The PDK used here is ASAP7 with modified .lib files: the timing, capacitance and power values were changed, while the .lef, .gds and wire RC files are unchanged. All results below are for the modified .lib, and differ from what the original PDK gives.

`config.mk`:
```
export PLATFORM = asap7
export DESIGN_NAME = bomba_multicanal
export DESIGN_NICKNAME = d
export VERILOG_FILES = /design/src/rtl/bomba_pkg.sv /design/src/rtl/arbitro_rr.sv /design/src/rtl/bomba_multicanal.sv
export SDC_FILE = /design/constraint.sdc
export NUM_CORES = 1
export LEC_CHECK = 0
export BUFFER_PORTS_ARGS = -buffer_cell BUFx2_ASAP7_75t_R
export CORE_UTILIZATION = 30
export CORNER = WC
export DETAILED_ROUTE_END_ITERATION = 10
export PLACE_DENSITY = 0.58
export SYNTH_ARGS = -nofsm -noshare
export SYNTH_HDL_FRONTEND = slang
export SYNTH_SLANG_ARGS = --single-unit
export WC_NLDM_LIB_FILES = /design/modified/asap7sc7p5t_AO_RVT_SS_nldm_211120.lib /design/modified/asap7sc7p5t_INVBUF_RVT_SS_nldm_220122.lib /design/modified/asap7sc7p5t_OA_RVT_SS_nldm_211120.lib /design/modified/asap7sc7p5t_SIMPLE_RVT_SS_nldm_211120.lib /design/modified/asap7sc7p5t_SEQ_RVT_SS_nldm_220123.lib
```
`constraint.sdc`:
```
# times in ps, capacitances in fF
create_clock -name clk -period 1966 [get_ports clk]
set_input_delay 196.6 -clock clk [delete_from_list [all_inputs] [get_ports clk]]
set_output_delay 196.6 -clock clk [all_outputs]
set_load 0.5 [all_outputs]
```
`src/rtl/bomba_pkg.sv`:
```
// Shared types and pot-size helpers for the multi-channel pump controller.
package bomba_pkg;

  typedef enum logic [1:0] {
    StIdle,
    StRegando,
    StPausa
  } estado_e;

  localparam logic [3:0] MacetaPequena = 4'd1;
  localparam logic [3:0] MacetaMediana = 4'd2;
  localparam logic [3:0] MacetaGrande  = 4'd3;

  // Watering multiplier for a pot-size code; 0 marks an invalid code.
  function automatic logic [1:0] tiempo_riego(input logic [3:0] code);
    case (code)
      MacetaPequena: return 2'd1;
      MacetaMediana: return 2'd2;
      MacetaGrande:  return 2'd3;
      default:       return 2'd0;
    endcase
  endfunction

endpackage

```
`src/rtl/arbitro_rr.sv`:
```
// Round-robin arbiter: picks the first request after the last granted index, wrapping.
module arbitro_rr #(
  parameter int unsigned N  = 4,
  parameter int unsigned IW = 3
) (
  input  logic [N-1:0]  req_i,
  input  logic [IW-1:0] last_i,
  output logic [N-1:0]  gnt_o,
  output logic [IW-1:0] idx_o,
  output logic          valid_o
);

  logic [N-1:0] req_hi;
  logic [N-1:0] sel;
  logic         found;

  always_comb begin
    req_hi = '0;
    for (int unsigned i = 0; i < N; i++) begin
      req_hi[i] = req_i[i] && (i > 32'(last_i));
    end
    // Requests above the pointer win; otherwise wrap to the lowest index.
    sel   = (req_hi != '0) ? req_hi : req_i;
    gnt_o = '0;
    idx_o = '0;
    found = 1'b0;
    for (int unsigned i = 0; i < N; i++) begin
      if (!found && sel[i]) begin
        gnt_o[i] = 1'b1;
        idx_o    = IW'(i);
        found    = 1'b1;
      end
    end
    valid_o = found;
  end

endmodule

```
`src/rtl/bomba_multicanal.sv`:
```
// Multi-channel irrigation pump controller: latches per-pot requests, waters one pot at a
// time in round-robin order, enforces a pump-off gap and a per-pot cooldown.
module bomba_multicanal
  import bomba_pkg::*;
#(
  parameter int unsigned     N_CANALES      = 4,
  parameter longint unsigned UNIT_TICKS     = 64'd1_500_000_000,
  parameter longint unsigned DEAD_TICKS     = 64'd50_000_000,
  parameter longint unsigned COOLDOWN_TICKS = 64'd3_000_000_000,
  parameter int unsigned     CNT_W          = 64
) (
  input  logic                         clk,
  input  logic                         rst,
  input  logic                         MODbomba,
  input  logic [N_CANALES-1:0]         regar,
  input  logic [4*N_CANALES-1:0]       maceta,
  output logic [N_CANALES-1:0]         activarB,
  output logic                         ocupado,
  output logic [$clog2(N_CANALES):0]   canal_activo,
  output logic [N_CANALES-1:0]         fin_riego,
  output logic [N_CANALES-1:0]         error_maceta
);

  localparam int unsigned     IW     = $clog2(N_CANALES) + 1;
  localparam longint unsigned MaxCnt = {64{1'b1}} >> (64 - CNT_W);
  localparam bit ParamsOk = (N_CANALES >= 1) && (CNT_W >= 1) && (CNT_W <= 64) &&
                            (UNIT_TICKS >= 1) && (UNIT_TICKS <= MaxCnt / 3) &&
                            (DEAD_TICKS <= MaxCnt) && (COOLDOWN_TICKS <= MaxCnt);

  if (!ParamsOk) begin : g_param_check
    $error("bomba_multicanal: tick constants do not fit in CNT_W");
  end

  localparam logic [CNT_W-1:0] UnitCnt = CNT_W'(UNIT_TICKS);
  localparam logic [CNT_W-1:0] DeadCnt = CNT_W'(DEAD_TICKS);
  localparam logic [CNT_W-1:0] CoolCnt = CNT_W'(COOLDOWN_TICKS);

  estado_e              estado_q;
  logic [CNT_W-1:0]     cnt_q, dur_q;
  logic [N_CANALES-1:0] gnt_oh_q, act_q, fin_q, err_q;
  logic [IW-1:0]        last_q, canal_q;
  logic                 ocupado_q;

  logic [N_CANALES-1:0] pend, arb_gnt;
  logic [IW-1:0]        arb_idx;
  logic                 arb_valid;
  logic [3:0]           code_sel;
  logic [1:0]           mult_sel;
  logic                 fin_now, err_now;

  arbitro_rr #(
    .N  (N_CANALES),
    .IW (IW)
  ) u_arbitro (
    .req_i   (pend),
    .last_i  (last_q),
    .gnt_o   (arb_gnt),
    .idx_o   (arb_idx),
    .valid_o (arb_valid)
  );

  always_comb begin
    code_sel = '0;
    for (int unsigned i = 0; i < N_CANALES; i++) begin
      if (arb_gnt[i]) code_sel = maceta[4*i +: 4];
    end
  end

  assign mult_sel = tiempo_riego(code_sel);
  assign fin_now  = MODbomba && (estado_q == StRegando) && (cnt_q == dur_q);
  assign err_now  = MODbomba && (estado_q == StIdle) && arb_valid && (mult_sel == 2'd0);

  for (genvar i = 0; i < N_CANALES; i++) begin : g_canal
    logic             pend_q;
    logic [CNT_W-1:0] cool_q;
    logic             servido;

    assign servido = (estado_q == StRegando) && gnt_oh_q[i];
    assign pend[i] = pend_q;

    always_ff @(posedge clk or posedge rst) begin
      if (rst) begin
        pend_q <= 1'b0;
        cool_q <= '0;
      end else begin
        if (fin_now && gnt_oh_q[i]) cool_q <= CoolCnt;
        else if (cool_q != '0)      cool_q <= cool_q - 1'b1;
        // Requests while served or cooling are dropped, not queued.
        if (!MODbomba || (fin_now && gnt_oh_q[i]) || (err_now && arb_gnt[i])) begin
          pend_q <= 1'b0;
        end else if (regar[i] && (cool_q == '0) && !servido) begin
          pend_q <= 1'b1;
        end
      end
    end
  end

  always_ff @(posedge clk or posedge rst) begin
    if (rst) begin
      estado_q  <= StIdle;
      cnt_q     <= '0;
      dur_q     <= '0;
      gnt_oh_q  <= '0;
      last_q    <= IW'(N_CANALES - 1);
      act_q     <= '0;
      ocupado_q <= 1'b0;
      canal_q   <= '0;
      fin_q     <= '0;
      err_q     <= '0;
    end else begin
      fin_q <= '0;
      err_q <= '0;
      if (!MODbomba) begin
        estado_q  <= StIdle;
        act_q     <= '0;
        ocupado_q <= 1'b0;
        canal_q   <= '0;
      end else begin
        case (estado_q)
          StIdle: begin
            if (arb_valid) begin
              last_q <= arb_idx;
              if (err_now) begin
                err_q <= arb_gnt;
              end else begin
                estado_q  <= StRegando;
                cnt_q     <= CNT_W'(1);
                dur_q     <= CNT_W'(mult_sel) * UnitCnt;
                gnt_oh_q  <= arb_gnt;
                act_q     <= arb_gnt;
                ocupado_q <= 1'b1;
                canal_q   <= arb_idx;
              end
            end
          end
          StRegando: begin
            if (fin_now) begin
              act_q   <= '0;
              fin_q   <= gnt_oh_q;
              canal_q <= '0;
              cnt_q   <= CNT_W'(1);
              if (DEAD_TICKS == 0) begin
                estado_q  <= StIdle;
                ocupado_q <= 1'b0;
              end else begin
                estado_q <= StPausa;
              end
            end else begin
              cnt_q <= cnt_q + 1'b1;
            end
          end
          StPausa: begin
            if (cnt_q >= DeadCnt) begin
              estado_q  <= StIdle;
              ocupado_q <= 1'b0;
            end else begin
              cnt_q <= cnt_q + 1'b1;
            end
          end
          default: estado_q <= StIdle;
        endcase
      end
    end
  end

  assign activarB     = act_q;
  assign ocupado      = ocupado_q;
  assign canal_activo = canal_q;
  assign fin_riego    = fin_q;
  assign error_maceta = err_q;

endmodule

```
`asap7_excerpts/config.mk`:
```
# Some lines of asap7/config.mk
# The design's config.mk overrides what is set with ?=.
export DONT_USE_CELLS          = *x1p*_ASAP7* *xp*_ASAP7*
export DONT_USE_CELLS          += SDF* ICG*
export PLACE_DENSITY ?= 0.60
export MIN_ROUTING_LAYER       ?= M2
export MIN_CLK_ROUTING_LAYER   ?= M4
export MAX_ROUTING_LAYER       ?= M7
```
`asap7_excerpts/tech.lef`:
```
# Some lines of asap7/lef/asap7_tech_1x_201209.lef
LAYER M2
  TYPE ROUTING ;
  DIRECTION HORIZONTAL ;
  WIDTH 0.018 ;
  PITCH 0.045 0.036 ;
END M2
LAYER M3
  TYPE ROUTING ;
  DIRECTION VERTICAL ;
  PITCH 0.036 ;
  WIDTH 0.018 ;
END M3
LAYER M4
  TYPE ROUTING ;
  DIRECTION HORIZONTAL ;
  PITCH 0.048 ;
  WIDTH 0.024 ;
END M4
LAYER M5
  TYPE ROUTING ;
  DIRECTION VERTICAL ;
  PITCH 0.048 ;
  WIDTH 0.024 ;
END M5
LAYER M6
  TYPE ROUTING ;
  DIRECTION HORIZONTAL ;
  PITCH 0.064 ;
  WIDTH 0.032 ;
END M6
LAYER M7
  TYPE ROUTING ;
  DIRECTION VERTICAL ;
  PITCH 0.064 ;
  WIDTH 0.032 ;
  TYPE ROUTING ;
  DIRECTION VERTICAL ;
END M7
# Some lines of asap7/lef/asap7sc7p5t_28_R_1x_220121a.lef
SITE asap7sc7p5t
  CLASS CORE ;
  SIZE 0.054 BY 0.270 ;
END asap7sc7p5t
```
`asap7_excerpts/setRC.tcl`:
```
# Some lines of asap7/setRC.tcl
# Resistance in kohm and capacitance in fF, per um of wire. Final timing uses extracted values instead.
set_layer_rc -layer M2 -resistance 4.62311E-02 -capacitance 1.84542E-01
set_layer_rc -layer M3 -resistance 3.63251E-02 -capacitance 1.53955E-01
set_layer_rc -layer M4 -resistance 2.03083E-02 -capacitance 1.89434E-01
set_layer_rc -layer M5 -resistance 1.93005E-02 -capacitance 1.71593E-01
set_layer_rc -layer M6 -resistance 1.18619E-02 -capacitance 1.76146E-01
set_layer_rc -layer M7 -resistance 1.25311E-02 -capacitance 1.47030E-01
set_wire_rc -signal -resistance 3.23151E-02 -capacitance 1.73323E-01
set_wire_rc -clock -resistance 5.13971E-02 -capacitance 1.44549E-01
```
`asap7_excerpts/modified/cells.lib`:
```
/* Modified .lib (not the original ASAP7 values) */
/* Excerpt of the modified library that the flow read. Cells: for some kinds of gate, the type with
   the most instances after synthesis (run 1). It also covers part of the worst setup path after
   layout (run 1). Some of that path's arcs have their delay table, with only the index points near
   the path's slews and loads. Where several tables fit an arc's edges, the slowest sets its delay;
   tables that set no delay on this path are left out. Further tables are examples, with their first
   few index points only. Units and nominal conditions, the same in each file, are given once. Other
   cells, attributes and tables are omitted. */
/* /design/modified/asap7sc7p5t_AO_RVT_SS_nldm_211120.lib (modified) */
library (asap7sc7p5t_AO_RVT_SS_nldm_211120) {
  delay_model : table_lookup;
  capacitive_load_unit (1,ff);
  leakage_power_unit : "1pW";
  time_unit : "1ps";
  voltage_unit : "1V";
  nom_voltage : 0.63;
  lu_table_template (delay_template_7x7_x1) {
    variable_1 : input_net_transition;
    variable_2 : total_output_net_capacitance;
  }
  cell (AO32x1_ASAP7_75t_R) {
    area : 0.11664;
    pin (Y) {
      direction : output;
      function : "(A1 * A2 * A3) + (B1 * B2)";
      timing () {
        related_pin : "A3";
        timing_sense : positive_unate;
        timing_type : combinational;
        when : "(A1 * A2 * B1 * !B2)";
        cell_fall (delay_template_7x7_x1) {
          index_1 ("40, 80, 160");
          index_2 ("0.72, 1.44, 2.88, 5.76");
          values ( \
            "67.415, 74.0901, 85.1382, 104.342", \
            "79.138, 85.9572, 96.9783, 116.266", \
            "96.0038, 103.22, 114.853, 134.571" \
          );
        }
      }
    }
    pin (A1) {
      direction : input;
      capacitance : 0.555704;
    }
    pin (A2) {
      direction : input;
      capacitance : 0.455596;
    }
    pin (A3) {
      direction : input;
      capacitance : 0.513073;
    }
    pin (B1) {
      direction : input;
      capacitance : 0.494316;
    }
    pin (B2) {
      direction : input;
      capacitance : 0.443982;
    }
  }
  cell (AOI21x1_ASAP7_75t_R) {
    area : 0.11664;
    leakage_power () {
      value : 1211.88;
    }
    pin (Y) {
      direction : output;
      function : "(!A1 * !B) + (!A2 * !B)";
    }
    pin (A1) {
      direction : input;
      capacitance : 1.22505;
    }
    pin (A2) {
      direction : input;
      capacitance : 1.05357;
    }
    pin (B) {
      direction : input;
      capacitance : 1.26896;
    }
  }
}
/* /design/modified/asap7sc7p5t_INVBUF_RVT_SS_nldm_220122.lib (modified) */
library (asap7sc7p5t_INVBUF_RVT_SS_nldm_211120) {
  lu_table_template (delay_template_7x7_x1) {
    variable_1 : input_net_transition;
    variable_2 : total_output_net_capacitance;
  }
  cell (BUFx2_ASAP7_75t_R) {
    area : 0.0729;
    leakage_power () {
      value : 1037.25;
    }
    pin (Y) {
      direction : output;
      function : "A";
      timing () {
        related_pin : "A";
        timing_sense : positive_unate;
        timing_type : combinational;
        cell_rise (delay_template_7x7_x1) {
          index_1 ("20, 40");
          index_2 ("5.76, 11.52, 23.04, 46.08, 92.16");
          values ( \
            "43.4947, 61.6241, 97.5151, 169.107, 312.153", \
            "50.1242, 68.1722, 104.072, 175.679, 318.722" \
          );
        }
      }
    }
    pin (A) {
      direction : input;
      capacitance : 0.68884;
    }
  }
  cell (INVx1_ASAP7_75t_R) {
    area : 0.04374;
    leakage_power () {
      value : 275.792;
    }
    pin (Y) {
      direction : output;
      function : "!A";
      timing () {
        related_pin : "A";
        timing_sense : negative_unate;
        timing_type : combinational;
        cell_rise (delay_template_7x7_x1) {
          index_1 ("5, 10, 20");
          index_2 ("0.72, 1.44, 2.88");
          values ( \
            "8.04818, 11.8449, 19.3417", \
            "9.48146, 13.3043, 20.8098", \
            "12.3201, 16.2233, 23.7456" \
          );
        }
      }
    }
    pin (A) {
      direction : input;
      capacitance : 0.71767;
    }
  }
}
/* /design/modified/asap7sc7p5t_OA_RVT_SS_nldm_211120.lib (modified) */
library (asap7sc7p5t_OA_RVT_SS_nldm_211120) {
  lu_table_template (delay_template_7x7_x1) {
    variable_1 : input_net_transition;
    variable_2 : total_output_net_capacitance;
  }
  cell (OA21x2_ASAP7_75t_R) {
    area : 0.10206;
    leakage_power () {
      value : 1272.8;
    }
    pin (Y) {
      direction : output;
      function : "(A1 * B) + (A2 * B)";
      timing () {
        related_pin : "A1";
        timing_sense : positive_unate;
        timing_type : combinational;
        cell_rise (delay_template_7x7_x1) {
          index_1 ("5, 10, 20");
          index_2 ("1.44, 2.88");
          values ( \
            "21.7421, 25.9196", \
            "22.8444, 27.0278", \
            "25.3301, 29.4935" \
          );
        }
      }
    }
    pin (A1) {
      direction : input;
      capacitance : 0.554045;
    }
    pin (A2) {
      direction : input;
      capacitance : 0.586358;
    }
    pin (B) {
      direction : input;
      capacitance : 0.574137;
    }
  }
}
/* /design/modified/asap7sc7p5t_SIMPLE_RVT_SS_nldm_211120.lib (modified) */
library (asap7sc7p5t_SIMPLE_RVT_SS_nldm_211120) {
  lu_table_template (delay_template_7x7_x1) {
    variable_1 : input_net_transition;
    variable_2 : total_output_net_capacitance;
  }
  power_lut_template (power_template_7x7_x1) {
    variable_1 : input_transition_time;
    variable_2 : total_output_net_capacitance;
  }
  cell (AND2x2_ASAP7_75t_R) {
    area : 0.08748;
    leakage_power () {
      value : 1061.48;
    }
    pin (Y) {
      direction : output;
      function : "(A * B)";
      timing () {
        related_pin : "A";
        timing_sense : positive_unate;
        timing_type : combinational;
        cell_rise (delay_template_7x7_x1) {
          index_1 ("5, 10");
          index_2 ("1.44, 2.88, 5.76");
          values ( \
            "28.8982, 34.6926, 44.8984", \
            "30.3545, 36.146, 46.3589" \
          );
        }
      }
      internal_power () {
        related_pin : "B";
        rise_power (power_template_7x7_x1) {
          index_1 ("5, 10, 20");
          index_2 ("1.44, 2.88");
          values ( \
            "0.10969, 0.114469", \
            "0.108349, 0.112811", \
            "0.105543, 0.109676" \
          );
        }
      }
    }
    pin (A) {
      direction : input;
      capacitance : 0.420646;
    }
    pin (B) {
      direction : input;
      capacitance : 0.460965;
    }
  }
  cell (NAND2x1_ASAP7_75t_R) {
    area : 0.08748;
    leakage_power () {
      value : 387.562;
    }
    pin (Y) {
      direction : output;
      function : "(!A) + (!B)";
      timing () {
        related_pin : "A";
        timing_sense : negative_unate;
        timing_type : combinational;
        cell_rise (delay_template_7x7_x1) {
          index_1 ("10, 20, 40");
          index_2 ("0.72, 1.44");
          values ( \
            "18.9325, 24.388", \
            "22.9641, 28.3865", \
            "30.5634, 36.7735" \
          );
        }
      }
    }
    pin (A) {
      direction : input;
      capacitance : 1.06363;
    }
    pin (B) {
      direction : input;
      capacitance : 1.06311;
    }
  }
  cell (NOR2x1_ASAP7_75t_R) {
    area : 0.08748;
    leakage_power () {
      value : 568.063;
    }
    pin (Y) {
      direction : output;
      function : "(!A * !B)";
      timing () {
        related_pin : "A";
        timing_sense : negative_unate;
        timing_type : combinational;
        cell_rise (delay_template_7x7_x1) {
          index_1 ("5, 10");
          index_2 ("0.72, 1.44");
          values ( \
            "13.3869, 17.851", \
            "14.9537, 19.4509" \
          );
        }
      }
    }
    pin (A) {
      direction : input;
      capacitance : 1.22227;
    }
    pin (B) {
      direction : input;
      capacitance : 1.24235;
    }
  }
  cell (OR3x1_ASAP7_75t_R) {
    area : 0.08748;
    leakage_power () {
      value : 769.114;
    }
    pin (Y) {
      direction : output;
      function : "(A) + (B) + (C)";
      timing () {
        related_pin : "A";
        timing_sense : positive_unate;
        timing_type : combinational;
        cell_fall (delay_template_7x7_x1) {
          index_1 ("20, 40, 80");
          index_2 ("1.44, 2.88");
          values ( \
            "56.0645, 66.4378", \
            "62.4003, 72.7797", \
            "73.762, 84.3764" \
          );
        }
      }
      timing () {
        related_pin : "C";
        timing_sense : positive_unate;
        timing_type : combinational;
        cell_fall (delay_template_7x7_x1) {
          index_1 ("20, 40, 80");
          index_2 ("1.44, 2.88");
          values ( \
            "59.5824, 69.9651", \
            "63.7973, 74.1445", \
            "70.8305, 81.4294" \
          );
        }
      }
    }
    pin (A) {
      direction : input;
      capacitance : 0.604097;
    }
    pin (B) {
      direction : input;
      capacitance : 0.561993;
    }
    pin (C) {
      direction : input;
      capacitance : 0.562566;
    }
  }
  cell (OR5x1_ASAP7_75t_R) {
    area : 0.11664;
    pin (Y) {
      direction : output;
      function : "(A) + (B) + (C) + (D) + (E)";
      timing () {
        related_pin : "E";
        timing_sense : positive_unate;
        timing_type : combinational;
        cell_fall (delay_template_7x7_x1) {
          index_1 ("20, 40, 80");
          index_2 ("1.44, 2.88");
          values ( \
            "92.9139, 105.767", \
            "96.4554, 109.342", \
            "102.377, 115.21" \
          );
        }
      }
    }
    pin (A) {
      direction : input;
      capacitance : 0.531364;
    }
    pin (B) {
      direction : input;
      capacitance : 0.478213;
    }
    pin (C) {
      direction : input;
      capacitance : 0.476513;
    }
    pin (D) {
      direction : input;
      capacitance : 0.477921;
    }
    pin (E) {
      direction : input;
      capacitance : 0.518837;
    }
  }
  cell (TIEHIx1_ASAP7_75t_R) {
    area : 0.04374;
    leakage_power () {
      value : 0.914101;
    }
    pin (H) {
      direction : output;
      function : "1";
    }
  }
  cell (XNOR2x2_ASAP7_75t_R) {
    area : 0.16038;
    leakage_power () {
      value : 1705.58;
    }
    pin (Y) {
      direction : output;
      function : "(A * B) + (!A * !B)";
      timing () {
        related_pin : "A";
        timing_sense : positive_unate;
        timing_type : combinational;
        when : "B";
        cell_rise (delay_template_7x7_x1) {
          index_1 ("5, 10");
          index_2 ("1.44, 2.88");
          values ( \
            "23.2026, 27.4847", \
            "24.1656, 28.4491" \
          );
        }
      }
      internal_power () {
        related_pin : "B";
        when : "!A";
        rise_power (power_template_7x7_x1) {
          index_1 ("5, 10");
          index_2 ("1.44, 2.88, 5.76");
          values ( \
            "0.485814, 0.492745, 0.499455", \
            "0.481368, 0.488154, 0.494889" \
          );
        }
      }
    }
    pin (A) {
      direction : input;
      capacitance : 1.19089;
    }
    pin (B) {
      direction : input;
      capacitance : 1.1336;
    }
  }
}
/* /design/modified/asap7sc7p5t_SEQ_RVT_SS_nldm_220123.lib (modified) */
library (asap7sc7p5t_SEQ_RVT_SS_nldm_220123) {
  lu_table_template (delay_template_7x7) {
    variable_1 : input_net_transition;
    variable_2 : total_output_net_capacitance;
  }
  power_lut_template (passive_power_template_7x1) {
    variable_1 : input_transition_time;
  }
  cell (DFFASRHQNx1_ASAP7_75t_R) {
    area : 0.37908;
    leakage_power () {
      value : 2963.25;
    }
    pin (QN) {
      direction : output;
      function : "IQN";
      timing () {
        related_pin : "CLK";
        timing_sense : non_unate;
        timing_type : rising_edge;
        cell_fall (delay_template_7x7) {
          index_1 ("20, 40, 80");
          index_2 ("5.76, 11.52");
          values ( \
            "88.385, 110.609", \
            "93.077, 115.325", \
            "100.607, 122.858" \
          );
        }
      }
    }
    pin (CLK) {
      direction : input;
      capacitance : 0.529458;
      internal_power () {
        when : "(!D * !RESETN * !SETN * !QN)";
        rise_power (passive_power_template_7x1) {
          index_1 ("5, 10");
          values ( \
            "0.248354, 0.246514" \
          );
        }
      }
    }
    pin (D) {
      direction : input;
      capacitance : 0.643929;
    }
    pin (RESETN) {
      direction : input;
      capacitance : 0.858911;
    }
    pin (SETN) {
      direction : input;
      capacitance : 1.25222;
    }
    ff (IQN,IQNN) {
      clear : "!SETN";
      clocked_on : "CLK";
      next_state : "!D";
      preset : "!RESETN";
    }
  }
}
```
Results with the modified .lib:
## The excerpt's cells in the synthesized netlist (run 1)

Instances and area:

| cell | count | total area (sq um) |
|---|---|---|
| DFFASRHQNx1 | 354 | 134.194 |
| AND2x2 | 195 | 17.059 |
| XNOR2x2 | 142 | 22.774 |
| OA21x2 | 106 | 10.818 |
| BUFx2 | 78 | 5.686 |
| INVx1 | 77 | 3.368 |
| NAND2x1 | 72 | 6.299 |
| AOI21x1 | 69 | 8.048 |
| NOR2x1 | 56 | 4.899 |
| OR3x1 | 49 | 4.287 |
| OR5x1 | 16 | 1.866 |
| AO32x1 | 7 | 0.816 |
| TIEHIx1 | 1 | 0.044 |
| other types (25) | 655 | 70.873 |
| all cells | 1877 | 291.031 |

## Slew, load and delay along the final worst setup path (run 1)

Extracted parasitics: loads include the wires, and delays are computed at the effective capacitance, not at the whole load.

- Path type: register to register
- Clock arrival at the launching flip-flop: 138.1 ps

Arc by arc:

| cell | timing arc | edges | input wire delay (ps) | slew at the input (ps) | fanout | load (fF) | arc delay (ps) | output arrival (ps) |
|---|---|---|---|---|---|---|---|---|
| DFFASRHQNx1 | CLK to QN | rise to fall | 0.0 | 24.6 | 9 | 7.55 | 95.9 | 234.0 |
| OR3x1 | A to Y | fall to fall | 0.8 | 73.4 | 3 | 2.03 | 76.1 | 310.9 |
| OR3x1 | C to Y | fall to fall | 0.2 | 38.8 | 2 | 2.36 | 70.1 | 381.2 |
| OR5x1 | E to Y | fall to fall | 0.1 | 42.5 | 3 | 2.19 | 103.4 | 484.6 |
| AO32x1 | A3 to Y | fall to fall | 0.2 | 49.4 | 2 | 1.87 | 80.1 | 564.9 |
| NAND2x1 | A to Y | fall to rise | 0.2 | 38.7 | 1 | 0.97 | 32.2 | 597.3 |
| BUFx2 | A to Y | rise to rise | 0.1 | 33.5 | 25 | 22.20 | 92.4 | 689.9 |
| OR3x1 | C to Y | rise to rise | 1.4 | 173.0 | 1 | 0.76 | 61.6 | 752.9 |
| BUFx2 | A to Y | rise to rise | 0.1 | 23.1 | 34 | 34.07 | 129.4 | 882.3 |
| OR2x2 | A to Y | rise to rise | 6.4 | 255.7 | 2 | 1.17 | 90.4 | 979.1 |
| AO32x1 | A3 to Y | rise to rise | 0.1 | 27.8 | 1 | 0.69 | 47.8 | 1026.9 |

- Arrival time: 1027.0 ps
- Required time: 2081.7 ps
- Path slack: 1054.7 ps

Results with the modified .lib:
==> summary.md, run 1 <==
| Metric | Value |
|---|---|
| Register area share after synthesis | 46.1% |
| Power Dens Cells | about 1100 nW/um^2 |
| Area growth from synthesis to layout | 10.5% |
| Via count | 19.4k |
| Maximum vdd drop | 0.623 mV |
| Flop-to-flop setup slack | 1055 ps |
| Die X | 33.1 um |
| Worst setup EP type | register |
| Reg2reg path depth | 10 |
| Drc violations | 0 |
| Post-CTS Repair Setup Buffers | 0 |
| RR Startpoint | cnt_q[19] |
| Largest net degree at the start of global routing | 75 |
| Final-report max-slew violation count | 0 |
| Row count | 115 |
| Setup ws final | between 1000 and 1500 ps |
| GRT Resource Usage Total | 6.05% |
| Placement Setup Slack | 1028 ps |
| M3 routed wirelength | roughly 2.8 mm |
| First drt pass iteration count | 4 |
| Final Cycle Share | 46.4% |
| Core Region | slightly below 1000 sq um |
| Placed instance area | 313 sq um |
| Clock sink count | 354 |
| Hold Crit Class | register to register |
| CTS tree | done |
| Worst Path Required | 2082 ps |
| Drt total wl | ~5.7 mm |
| Num ports | 39 |
| Worst-path clk slew | 28 ps |
| Tightest Pin Transition | 276 ps |
| Num CTS Buffers | 20 |
| Final setup vio count | 0 |
| IO Port Bufs | 37 |
| Type of the worst setup path | register to register |
| Via density | 7.68 |
| Share of cells above drive strength 1 | 27.9% |
| Mapped Cells | 1877 |
| Number of global-route vias before repair | 17.7k |
| DRT iter0 DRCs | 491 |
| Yosys warns | 1 |
| Final Hold Fails | 0 |
| Final critical-path required period | 911 ps |
| Resized cells post-CTS | 0 |
| Worst EP arrival | 1027 ps |
| Setup TNS | 0 ps |
| Peak Freq | 1100 MHz |
| Hold Startpoint | dur_q[20] |
| Average wire per standard cell | 2.25 um |
| Cts-stage hold buffer count | 0 |
| Hold path endpoint | dur_q[20] |
| MaxCap Viol Count | 0 |
| WL M4 | 357 um |
| # diodes | 0 |
| Root buf cell | BUFx8 |
| Hold Crit Depth | 1 |
| Clock Skews | 20.1 ps |
| P_leak | 2.08 uW |
| Startpoint types | register |
| Max_slew headroom | about 14% |
| # nets final | ~2.2k |
| Global-route wire length before repair | roughly 9 mm |
| Height of the chip | 33.1 um |
| R2r endpoint | cnt_q[5] |
| RD Place Congestion | 0.568 |
| Die Area | 1100 sq um |
| Starting Density | approximately 30% |
| H-tree depth | 1 |
| RSZ-0062 raised after global routing | no |
| Worst-skew pair later-pin latency | 142 ps |
| Status | complete, no violations |
| Max FO, Critical Path | 34 |
| M2 wire length | about 2.3 mm |
| HPWL Detailed | a little under 4 mm |
| Unique masters post-synth | 38 |
| Grt ovf | 0 |
| Mapped cell area | 291 sq um |
| Synth Register Bits | 354 |
| Design area | 322 sq um |
| Clk buf depth | 3 |
| Hold slack | approximately 65 ps |
| Avg Inst Size Synth | 0.155 sq um |
| Antenna viol nets, final | 0 |
per-stage QoR:
| step | power (uW) | util (%) | cells |
|---|---|---|---|
| global placement | 198 | 32.4 | 2492 |
| floorplan | 193 | - | 2230 |
| CTS | 343 | 33.3 | 2527 |
| detailed placement | 198 | 32.4 | 2492 |
| finish | 340 | 33.3 | 2527 |
| global route | 351 | 33.3 | 2527 |
worst max path at each step:
stage / from / to / slack, ps / cells past startpoint
after floorplan: rst / last_q[0] / 794 / 1
after global placement: MODbomba / cnt_q[11] / 1024 / 11
after global routing: cnt_q[19] / cnt_q[5] / 1027 / 10
after detailed placement: MODbomba / cnt_q[11] / 1028 / 11
after CTS: cnt_q[19] / cnt_q[5] / 1054 / 10
final: cnt_q[19] / cnt_q[5] / 1055 / 10
cell usage after synthesis:
cell type    count  area share [%]
TIELOx1          1           0.015
DFFASRHQNx1    354              46
AND2x2         195             5.9
OAI22x1          8            0.40
BUFx3            1           0.030
AOI21x1         69             2.8
OA221x2          1           0.080
OA222x2          3            0.18
OA211x2         15            0.60
OR3x1           49             1.5
NAND3x1         16            0.88
OA21x2         106             3.7
INVx1           77             1.2
AND5x1          67             2.7
AO33x2           1           0.050
AO222x2          1           0.060
OR2x2           34             1.0
OA22x2           1           0.050
AO22x1           4            0.18
AOI211x1        10            0.60
AOI221x1         1           0.070
BUFx2           78             2.0
AND4x1         117             4.1
OR4x1           35             1.2
TIEHIx1          1           0.015
XNOR2x2        142             7.8
OAI21x1         39             1.6
OR5x1           16            0.64
OA31x2           4            0.30
AO221x1          2            0.10
NOR3x1          13            0.72
AO32x1           7            0.28
NOR2x1          56             1.7
AND3x1         188             5.7
NAND2x1         72             2.2
AO21x1          52             1.6
AOI22x1          8            0.40
XOR2x2          33             1.8
cells in the final DEF (no fill, tap or decap), types with 2 or more instances in the layout:
master / Yosys / final
AND5x1: 67 / 67
BUFx16f: 0 / 18
NOR3x1: 13 / 13
DFFASRHQNx1: 354 / 354
AO32x1: 7 / 7
AOI211x1: 10 / 10
BUFx2: 78 / 49
XNOR2x2: 142 / 142
INVx1: 77 / 76
NAND3x1: 16 / 16
OR4x1: 35 / 35
BUFx3: 1 / 3
INVx3: 0 / 2
OA21x2: 106 / 106
OA222x2: 3 / 3
OR2x2: 34 / 34
NAND2x1: 72 / 72
AO21x1: 52 / 52
OA31x2: 4 / 4
AOI22x1: 8 / 8
BUFx10: 0 / 6
AOI21x1: 69 / 69
OA211x2: 15 / 15
AO221x1: 2 / 2
NOR2x1: 56 / 56
XOR2x2: 33 / 33
OAI21x1: 39 / 39
OAI22x1: 8 / 8
BUFx5: 0 / 2
OR3x1: 49 / 49
AND3x1: 188 / 188
OR5x1: 16 / 16
AND4x1: 117 / 117
AO22x1: 4 / 4
BUFx8: 0 / 5
TIEHIx1: 1 / 354
AND2x2: 195 / 195
state kept, by name, summed over array words and instances, names as in the netlist:
name / flops
fin_riego: 4
g_canal.pend_q: 4
g_canal.cool_q: 256
cnt_q: 64
error_maceta: 4
last_q: 2
dur_q: 7
gnt_oh_q: 4
estado_q: 2
ocupado: 1
activarB: 4
canal_activo: 2
worst max-delay path: stages (launching register included):
cell and delay (ps):
DFFASRHQNx1 96, OR3x1 76, OR3x1 70, OR5x1 103, AO32x1 80, NAND2x1 32, BUFx2 92, OR3x1 62
BUFx2 129, OR2x2 90, AO32x1 48
power breakdown:
group	total, uW	internal, uW	switching [uW]	leakage [uW]
Clock	145	75.2	70.0	0.0974
Sequential	138	133	4.64	0.590
Combinational	56.7	15.1	40.2	1.40
Total	340	223	115	2.08
cell families after synthesis:
family,Yosys count,share of synthesized area (%)
XOR/XNOR,175,9.64
other,2,0.0301
AO/OA/AOI/OAI,332,13.0
flip-flops,354,46.1
buffers and inverters,156,3.14
AND/OR/NAND/NOR,858,28.1
metal layers:
metal | GRT usage, % | part of all wire [%] | up-vias
M1 | - | - | 7065
M2 | 15.0 | 41 | 11416
M3 | 12.4 | 50 | 839
M4 | 0.955 | 6.3 | 90
M5 | 1.13 | 2.5 | 0
M6 | 0 | 0 | 0
M7 | 0 | 0 | -
cell type report:
class / instances / area [sq um]
clock buffer: 31 / 8.02
timing repair buffer: 53 / 4.07
sequential: 354 / 134
clock inverter: 4 / 0.467
tie: 355 / 15.5
tap: 288 / 8.40
multi-input combinational: 1365 / 148
fill: 4256 / 644
inverter: 77 / 3.44
Note: power is estimated with default switching activity, not from simulation.
==> run 2, diff against run 1 <==
--- a/config.mk
+++ b/config.mk
@@ -5,11 +5,12 @@
 export SDC_FILE = /design/constraint.sdc
 export NUM_CORES = 1
 export LEC_CHECK = 0
+export ABC_AREA = 1
 export BUFFER_PORTS_ARGS = -buffer_cell BUFx2_ASAP7_75t_R
 export CORE_UTILIZATION = 30
 export CORNER = WC
 export DETAILED_ROUTE_END_ITERATION = 10
-export PLACE_DENSITY = 0.58
+export PLACE_DENSITY = 0.56
 export SYNTH_ARGS = -nofsm -noshare
 export SYNTH_HDL_FRONTEND = slang
 export SYNTH_SLANG_ARGS = --single-unit
==> constraint.sdc (replaced) <==
# times in ps, capacitances in fF
create_clock -name clk -period 940 [get_ports clk]
set_input_delay 94 -clock clk [delete_from_list [all_inputs] [get_ports clk]]
set_output_delay 94 -clock clk [all_outputs]
set_load 0.5 [all_outputs]
Results with the modified .lib:
==> summary.md, run 2 <==
| Metric | Value |
|---|---|
| Status | complete, no violations |
| Synth Flop Type | DFFASRHQNx1 |
| Yosys warns | 1 (unchanged) |
| Hold Crit Class | primary input to register |
| H-tree depth | 1 (unchanged) |
| Commonest cells in the synthesized netlist | DFFASRHQNx1, INVx1, NAND2x1 |
| CTS tree | done |
| Synth top area cells | DFFASRHQNx1, OAI21x1, NAND2x1 |
| Synth Register Bits | 354 (unchanged) |
| Num CTS Buffers | 21 (+5.0%) |
| MaxCap Viol Count | 0 (unchanged) |
| Final-report max-slew violation count | 0 (unchanged) |
| Area growth from synthesis to layout | 8.42% |
| Drc violations | 0 (unchanged) |
| M2 wire length | 2.82 mm (+20%) |
| Core Region | 1130 sq um (+17%) |
| Largest reg by FF count | g_canal.cool_q |
| Worst-skew pair later-pin latency | 148 ps (+6 ps) |
| Placed instance area | 362 sq um (+15%) |
| FFs w/ async S/R, synth | 100% (unchanged) |
| Final critical-path required period | 751 ps (-161 ps) |
| Unique masters post-synth | 45 (+18%) |
| Power Dens Cells | 1550 nW/um^2 (+47%) |
| Peak Freq | 1330 MHz (+21%) |
| Average wire per standard cell | 2.13 um (-5.2%) |
| Mapped cell area | 341 sq um (+17%) |
| # diodes | 0 (unchanged) |
| Number of global-route vias before repair | 20.1k (+14%) |
| P_leak | 2.37 uW (+14%) |
| DRT iter0 DRCs | 389 (-21%) |
| Layout Utilization | 32.8% (-0.48 points) |
| Startpoint types | register |
| Final setup vio count | 0 (unchanged) |
| RD Place Congestion | 0.560 (-1.3%) |
| Die Area | 1280 sq um (+16%) |
| Max_slew headroom | 5.27% (-8.5 points) |
| Overall Power | 574 uW (+69%) |
| Count leader, synth | DFFASRHQNx1 |
| IO Port Bufs | 37 (unchanged) |
| Avg Inst Size Synth | 0.142 sq um (-8.7%) |
| M3 routed wirelength | 3.28 mm (+16%) |
| Worst EP arrival | 884 ps (-143 ps) |
| Design area | 370 sq um (+15%) |
| Final Cycle Share | 79.9% (+34 points) |
| First drt pass iteration count | 4 (unchanged) |
| Maximum vdd drop | 1.65 mV (+160%) |
| Area share of the largest cell type after synthesis | 39.3% (-6.8 points) |
| Worst Path Required | 1074 ps (-1008 ps) |
| Height of the chip | 35.7 um (+7.8%) |
| Drt total wl | 6.55 mm (+15%) |
| HPWL Detailed | 4.60 mm (+17%) |
| Grt ovf | 0 (unchanged) |
| Antenna viol nets, final | 0 (unchanged) |
| Row count | 124 (+7.8%) |
| Worst setup EP type | register |
| # nets final | 2773 (+23%) |
| Type of the worst setup path | register to register |
| Flop-to-flop setup slack | 189 ps (-865 ps) |
| Via count | 22.0k (+13%) |
| Register area share after synthesis | 39.3% (-6.8 points) |
| Share of cells above drive strength 1 | 25.4% (-2.5 points) |
| RSZ-0062 raised after global routing | no |
| Tightest Pin Transition | 303 ps (+27.2 ps) |
| Final Hold Fails | 0 (unchanged) |
| Worst-path clk slew | 27 ps (about the same) |
| Root buf cell | BUFx8 |
| Num ports | 39 (unchanged) |
| Clock Skews | 21.0 ps (+0.908 ps) |
| Mapped Cells | 2410 (+28%) |
| Setup TNS | 0 ps (unchanged) |
| WL M4 | 337 um (-5.6%) |
| GRT Resource Usage Total | 6.15% (+0.093 points) |
| Post-CTS Repair Setup Buffers | 0 (unchanged) |
| Largest net degree at the start of global routing | 126 (+68%) |
| Commonest non-fill, non-tap cells in the layout | DFFASRHQNx1, TIEHIx1, INVx1 |
| Via density | 7.15 (-7.0%) |
| Filler cell count | 5322 (+25%) |
| Max reg flops | 256 (unchanged) |
| Max FO, Critical Path | 32 (-5.9%) |
| Clock sink count | 354 (unchanged) |
| Starting Density | 30.3% (+0.15 points) |
| Clk buf depth | 3 (unchanged) |
| Top flop regs | g_canal.cool_q x256, cnt_q x64, dur_q x7 |
| Global-route wire length before repair | 10.5 mm (+15%) |
| Post-synth top area cell | DFFASRHQNx1 |
| Die X | 35.7 um (+7.8%) |
## run 2: final cells by class
cell class / instances / area [sq um] / area share [%]
tie: 355 / 15.5 / 4.20
tap: 311 / 9.07 / 2.45
multi-input combinational: 1675 / 185 / 49.9
clock buffer: 31 / 7.63 / 2.06
timing repair buffer: 61 / 5.41 / 1.46
clock inverter: 5 / 0.612 / 0.166
inverter: 282 / 12.7 / 3.44
sequential: 354 / 134 / 36.3
## run 2: path summary, 6_finish.rpt
kind                                      start                    end  cells past startpoint
max in group asynchronous                   rst              last_q[0]                      4
hold reg to reg            g_canal[2].cool_q[9]   g_canal[2].cool_q[9]                      1
setup reg to reg           g_canal[3].cool_q[0]  g_canal[3].cool_q[48]                      9
min in group asynchronous                   rst  g_canal[0].cool_q[36]                      3
setup / recovery           g_canal[3].cool_q[0]  g_canal[3].cool_q[48]                      9
hold / removal                         regar[2]      g_canal[2].pend_q                      4
## run 2: layer usage
| metal | global-route usage [%] | vias up | part of all wire (%) |
|---|---|---|---|
| M1 | - | 8408 | - |
| M2 | 15.4 | 12820 | 43 |
| M3 | 12.8 | 666 | 50 |
| M4 | 0.919 | 73 | 5.1 |
| M5 | 0.729 | 0 | 1.7 |
| M6 | 0 | 0 | 0 |
| M7 | 0 | - | 0 |
## run 2: what timing repair did
item,4_1_cts,5_1_grt
hold buffers,1,0
endpoints found under the hold margin,15,0
resized for setup,0,0
## run 2: metrics by stage
step	hold WS, ps	std cells	setup slack [ps]
finish	12.5	3074	189
global route	5.92	3074	158
CTS	5.58	3074	186
detailed placement	53.9	3037	197
global placement	54.6	3037	206
floorplan	52.0	2763	194
## run 2: worst max-delay path, cell delays in order (launching register included)
cell	delay, ps
DFFASRHQNx1	73
AND3x2	68
AND3x1	101
NAND2x1	50
NOR2x1	42
AND4x2	73
AND4x1	83
NAND2x1	91
BUFx3	96
OA211x2	47
## run 2: kinds of logic after synthesis
logic type,Yosys count,synth area share (%)
and+or+nand+nor,964,27.4
AOI/OAI and AO/OA,511,17.3
buffers and inverters,379,6.50
DFF,354,39.3
xor gates and xnor gates,200,9.40
other,2,0.0256
## run 2: power by group
| group | switching (uW) | internal (uW) | total (uW) |
|---|---|---|---|
| Clock | 147 | 149 | 296 |
| Combinational | 20.0 | 2.83 | 24.6 |
| Sequential | 0.182 | 253 | 253 |
